$ cat src/rtl/flash_cmd_sequencer.sv
// Sequences JEDEC unlock/program/erase bus cycles and single reads to a parallel
// flash, then polls the DQ6 toggle bit to detect completion of write operations.
module flash_cmd_sequencer #(
  parameter int WE_LOW_CYC  = 2,
  parameter int WE_HIGH_CYC = 1,
  parameter int RD_CYC      = 2,
  parameter int POLL_MAX    = 50000
) (
  input  logic        SCL,
  input  logic        RESET,
  input  logic        CmdValid,
  output logic        CmdReady,
  input  logic [1:0]  CmdOp,
  input  logic [15:0] CmdAddr,
  input  logic [7:0]  CmdData,
  output logic [15:0] FlashAddr,
  output logic [7:0]  FlashDout,
  output logic        DoutEn,
  input  logic [7:0]  FlashDin,
  output logic        ENbar,
  output logic        WEbar,
  output logic        REbar,
  output logic [7:0]  RdData,
  output logic        Busy,
  output logic        Done,
  output logic        Timeout
);

  localparam int PW = $clog2(POLL_MAX + 1);
  localparam logic [7:0]    WLOW_LAST  = 8'(WE_LOW_CYC - 1);
  localparam logic [7:0]    WHIGH_LAST = 8'(WE_HIGH_CYC - 1);
  localparam logic [7:0]    RD_LAST    = 8'(RD_CYC - 1);
  localparam logic [PW-1:0] POLL_LAST  = PW'(POLL_MAX - 1);

  localparam logic [1:0] OP_PROG  = 2'b00;
  localparam logic [1:0] OP_SECT  = 2'b01;
  localparam logic [1:0] OP_READ  = 2'b11;

  typedef enum logic [2:0] {IDLE, WSETUP, WLOW, WHIGH, RLOW, RHIGH, DONE} state_t;

  state_t        state, stateNext;
  logic [1:0]    opReg;
  logic [15:0]   addrReg;
  logic [7:0]    dataReg;
  logic [2:0]    step;
  logic [7:0]    cycCnt;
  logic [PW-1:0] pollCnt;
  logic          prevDq6;
  logic          timedOut;

  logic          accept, lastStep, rdEnd, dq6Match;
  logic [15:0]   tblAddr;
  logic [7:0]    tblData;
  logic          inWrite, inRead;

  assign accept   = (state == IDLE) && CmdValid;
  assign lastStep = (opReg == OP_PROG) ? (step == 3'd3) : (step == 3'd5);
  assign rdEnd    = (cycCnt == RD_LAST);
  // The first poll read has no previous sample to compare against.
  assign dq6Match = (pollCnt != '0) && (FlashDin[6] == prevDq6);

  // Unlock tables: program is 4 steps, both erases share the first 5 of 6.
  always_comb begin
    tblAddr = 16'h5555;
    tblData = 8'hAA;
    case (step)
      3'd1: begin tblAddr = 16'h2AAA; tblData = 8'h55; end
      3'd2: tblData = (opReg == OP_PROG) ? 8'hA0 : 8'h80;
      3'd3: if (opReg == OP_PROG) begin tblAddr = addrReg; tblData = dataReg; end
      3'd4: begin tblAddr = 16'h2AAA; tblData = 8'h55; end
      3'd5: if (opReg == OP_SECT) begin tblAddr = addrReg; tblData = 8'h30; end
            else tblData = 8'h10;
      default: ;
    endcase
  end

  // NOTE: every signal gets a default before the case so no latch is inferred.
  always_comb begin
    stateNext = state;
    case (state)
      IDLE:   if (CmdValid) stateNext = (CmdOp == OP_READ) ? RLOW : WSETUP;
      WSETUP: stateNext = WLOW;
      WLOW:   if (cycCnt == WLOW_LAST) stateNext = WHIGH;
      WHIGH:  if (cycCnt == WHIGH_LAST) stateNext = lastStep ? RLOW : WSETUP;
      RLOW:   if (rdEnd) begin
                if (opReg == OP_READ || dq6Match || pollCnt == POLL_LAST) stateNext = DONE;
                else stateNext = RHIGH;
              end
      RHIGH:  stateNext = RLOW;
      DONE:   stateNext = IDLE;
      default: stateNext = IDLE;
    endcase
  end

  // NOTE: sequential state uses non-blocking assignments only.
  always_ff @(posedge SCL or posedge RESET) begin
    if (RESET) state <= IDLE;
    else       state <= stateNext;
  end

  always_ff @(posedge SCL or posedge RESET) begin
    if (RESET) begin
      opReg    <= '0;
      addrReg  <= '0;
      dataReg  <= '0;
      step     <= '0;
      cycCnt   <= '0;
      pollCnt  <= '0;
      prevDq6  <= 1'b0;
      timedOut <= 1'b0;
      RdData   <= '0;
    end else begin
      cycCnt <= (stateNext != state) ? 8'd0 : cycCnt + 8'd1;
      if (accept) begin
        opReg    <= CmdOp;
        addrReg  <= CmdAddr;
        dataReg  <= CmdData;
        step     <= '0;
        pollCnt  <= '0;
        timedOut <= 1'b0;
      end
      if (state == WHIGH && cycCnt == WHIGH_LAST && !lastStep) step <= step + 3'd1;
      if (state == RLOW && rdEnd) begin
        if (opReg == OP_READ) begin
          RdData <= FlashDin;
        end else begin
          prevDq6 <= FlashDin[6];
          pollCnt <= pollCnt + 1'b1;
          if (!dq6Match && pollCnt == POLL_LAST) timedOut <= 1'b1;
        end
      end
    end
  end

  // Strobes decode straight from the state register so reset raises them at once.
  assign inWrite   = (state == WSETUP) || (state == WLOW) || (state == WHIGH);
  assign inRead    = (state == RLOW) || (state == RHIGH);
  assign FlashAddr = inWrite ? tblAddr : (inRead ? addrReg : 16'h0000);
  assign FlashDout = inWrite ? tblData : 8'h00;
  assign DoutEn    = inWrite;
  assign ENbar     = !(inWrite || inRead);
  assign WEbar     = (state != WLOW);
  assign REbar     = (state != RLOW);
  assign CmdReady  = (state == IDLE);
  assign Busy      = !CmdReady;
  assign Done      = (state == DONE);
  assign Timeout   = Done && timedOut;

endmodule

$ cat config.mk
export PLATFORM = asap7
export DESIGN_NAME = flash_cmd_sequencer
export DESIGN_NICKNAME = d
export VERILOG_FILES = /design/src/rtl/flash_cmd_sequencer.sv
export SDC_FILE = /design/constraint.sdc
export NUM_CORES = 1
export LEC_CHECK = 0
export BUFFER_PORTS_ARGS = -buffer_cell BUFx2_ASAP7_75t_R
export CAP_MARGIN = 20
export CORE_ASPECT_RATIO = 0.9
export CORE_UTILIZATION = 44
export CORNER = BC
export DETAILED_ROUTE_END_ITERATION = 10
export PLACE_DENSITY = 0.67
export SETUP_SLACK_MARGIN = 30.0
export SYNTH_ARGS = -nofsm -noshare
export SYNTH_HDL_FRONTEND = slang
export SYNTH_SLANG_ARGS = --single-unit
$ cat constraint.sdc
# times in ps, capacitances in fF
create_clock -name SCL -period 240 [get_ports SCL]
set_clock_uncertainty 5 [all_clocks]
set_input_delay 12 -clock SCL [delete_from_list [all_inputs] [get_ports SCL]]
set_output_delay 12 -clock SCL [all_outputs]
set_load 5 [all_outputs]
==> impl_metrics.py <==
metrics = {
    "route": {
        "vias": 5300,
        "drcViolationCount": 0,
        "highest_layer": "M5",
        "wl_m2_um": 519,
        "wl_per_cell_um": 1.826,
        "routed_wl_um": 1492,
        "drt_first_iter_violations": 75,
        "drtPass1Iterations": 4,
        "ant_nets": 0,
        "dr_wl_m3_um": 732,
        "viasPerCell": 6.487,
        "wl_m4_um": 181,
    },
    "clocking": {
        "clock_latency_ps": 48,
        "cts_buffer_depth": 2,
        "clock-root-buffer": "BUFx4",
        "cts_tree": "done",
        "cts_max_level": 3,
        "clk_pin_slew_ps": 18,
        "cts_buffers": 9,
        "cts.sinks": 66,
    },
    "grt": {
        "grt_pass1_wl_um": 2250,
        "globalRouteTotalUtil_pct": 9.580,
        "overflow": 0,
        "grt_pass1_vias": 4891,
        "grt_max_degree": 41,
    },
    "synthesis": {
        "synth_top_cell_area_share_pct": 42.67,
        "yosysWarnings": 1,
        "synth_seq_cells": 66,
        "synth.largest_area_cell": "DFFASRHQNx1",
        "netlist_instances": 435,
        "synthTopCellsByArea": "DFFASRHQNx1, OA21x2, AO21x1, NAND2x1, AND3x1",
        "synthDistinctLibCells": 35,
        "postSynthAreaPerCell_sq_um": 0.1348,
        "ys_seq_area_share_pct": 42.67,
        "syn-cell-area_sq_um": 58.64,
    },
    "floorplan": {
        "dieArea_sq_um": 183.5,
        "initial_core_util_pct": 44.89,
        "die_x_um": 14.17,
        "fp.dieH_um": 12.95,
        "pin_count": 77,
        "fp.coreArea_sq_um": 130.6,
        "num_rows": 40,
    },
    "run": {
        "cap_viol_max_count": 0,
    },
    "layout": {
        "layout_commonest_cell": "BUFx2",
        "fillCellCount": 626,
        "antenna_cells": 0,
        "fin_nets": 769,
        "final_cell_mix": "BUFx2, DFFASRHQNx1, TIEHIx1, BUFx3, OA21x2",
        "syn_to_final_growth_pct": 49.80,
        "stdcell_area_sq_um": 87.84,
        "drive_gt1_share_pct": 54.95,
        "utilization_pct": 67.24,
    },
    "worst_setup_path": {
        "critPathArrivalTime_ps": 221,
        "path_buf_inv": 2,
        "rrSetupSlack_ps": 4,
        "cp.required_ps": 223,
        "slowest_delay_ps": 51,
        "r2r-end": "cycCnt[6]",
        "crit_family": "compound AO/OA/AOI/OAI gates",
        "cp_slowest_cell": "DFFASRHQNx1",
        "worst_r2r_path_depth": 9,
        "path_cells": "INVx2 > AND2x2 > OA21x2 > OR2x2 > AO21x2 > AOI21x1 > BUFx3",
        "cp-end-kind": "output pin",
        "worstPathMaxFanout": 5,
        "r2r-start": "step[2]",
        "criticalPathCategory": "register to output pin",
        "startpoint_type": "register",
    },
    "timing": {
        "tightest_slew_ps": 90.02,
        "rsz0062_at_grt": "true",
        "report.final.setup_viol": 0,
        "timing.final.hold_violations": 0,
        "drv_slew": 0,
        "fmax_mhz": 4201,
        "slew_headroom_pct": 71.87,
        "min_period_ps": 238.0,
        "finalCritPeriodShare_pct": 99.18,
    },
    "power_and_ir_drop": {
        "total_power_uw": 3097,
        "powerDensity_mw_per_mm2": 35250,
        "irDropWorstVdd_v": 0.01303,
        "leakagePower_uw": 0.05613,
    },
    "min_path": {
        "hold_path_class": "input port to register",
        "hold-path-cell-count": 5,
        "hold_path_end": "addrReg[15]",
        "min_from": "CmdAddr[15]",
    },
    "placed_design": {
        "port_buffers": 76,
        "dp_hpwl_um": 914.3,
        "place.gp.congestion": 0.5594,
        "placed_area_sq_um": 69.94,
    },
    "outcome": {
        "status": "complete, no violations",
    },
}
## cell families (layout without fill, tap and decap cells)
family	Yosys count	count (layout)	synth area share (%)
AOI/OAI and AO/OA	124	124	22.25
buffers and inverters	78	315	7.633
other	1	66	0.07459
xor gates and xnor gates	9	9	2.461
and+or+nand+nor	157	157	24.91
DFF	66	66	42.67
## metal layers
layer / GRT usage, % / vias up
M3: 18.66 / 394
M4: 2.917 / 81
M2: 22.36 / 2818
M7: 0 / -
M5: 3.290 / 0
M6: 0 / 0
M1: - / 2007
## worst max path at each step
| stage | startpoint | to | slack, ps | depth (start not counted) |
|---|---|---|---|---|
| final | step[0] | FlashAddr[12] | 2 | 7 |
| after floorplan | cycCnt[5] | pollCnt[10] | 22 | 7 |
| after detailed placement | cycCnt[4] | pollCnt[15] | 12 | 6 |
| after CTS | step[0] | FlashAddr[12] | 5 | 7 |
| after global routing | step[0] | FlashAddr[12] | -3 | 7 |
| after global placement | cycCnt[4] | pollCnt[15] | 13 | 6 |
## report_power, final
part           internal (uW)  switching, uW
Combinational           1070           1010
Clock                    215            157
Sequential               550            105
## stage by stage
stage	TNS, ps	setup slack (ps)	instances	hold WS (ps)
floorplan	0	21.75	500	11.88
global placement	0	12.95	658	23.38
detailed placement	0	11.91	658	23.42
CTS	0	4.730	797	5.244
global route	-17.75	-2.763	817	4.699
finish	0	1.980	817	6.801
## synthesized netlist by cell type, drive strengths merged
cell       count
OA211          6
OR3           14
OR2           23
AND5           2
AND3          27
AND4          14
DFFASRHQN     66
AOI211         1
AO31           1
BUF           26
INV           52
AO33           1
AOI22          6
AO221          1
XNOR2          2
AO32           6
AND2          20
XOR2           7
OA21          46
NOR2          12
OR4            9
NAND2         34
TIEHI          1
AO22           1
AO21          41
AOI21          4
OAI21         10
NAND3          2
## worst min-delay path, cell delays in order
cell and delay (ps):
BUFx2 10, BUFx2 12, BUFx2 12, OR2x2 15
OA21x2 11
## state kept, by name, summed over array words and instances, names as in the netlist
name / flops
step: 3
prevDq6: 1
dataReg: 8
cycCnt: 8
opReg: 2
pollCnt: 16
addrReg: 16
timedOut: 1
RdData: 8
state: 3
## what timing repair did
item	4_1_cts	5_1_grt
pin swaps	32	23
cloned	1	6
hold buffers	91	0
setup buffers	31	14
gates resized for setup	82	55
endpoints found under the hold margin	62	0
endpoints found under the setup margin	52	84
## cell type report
cell class,instances,area (sq um),area share [%]
Tap cell,80,2.333,2.656
Clock inverter,2,0.1604,0.1826
Multi-Input combinational cell,290,30.52,34.74
Clock buffer,14,1.968,2.241
Sequential cell,66,25.02,28.48
Inverter,52,2.406,2.739
Tie cell,66,2.887,3.286
Timing Repair Buffer,247,22.56,25.68
(Power assumes the default switching activity.)
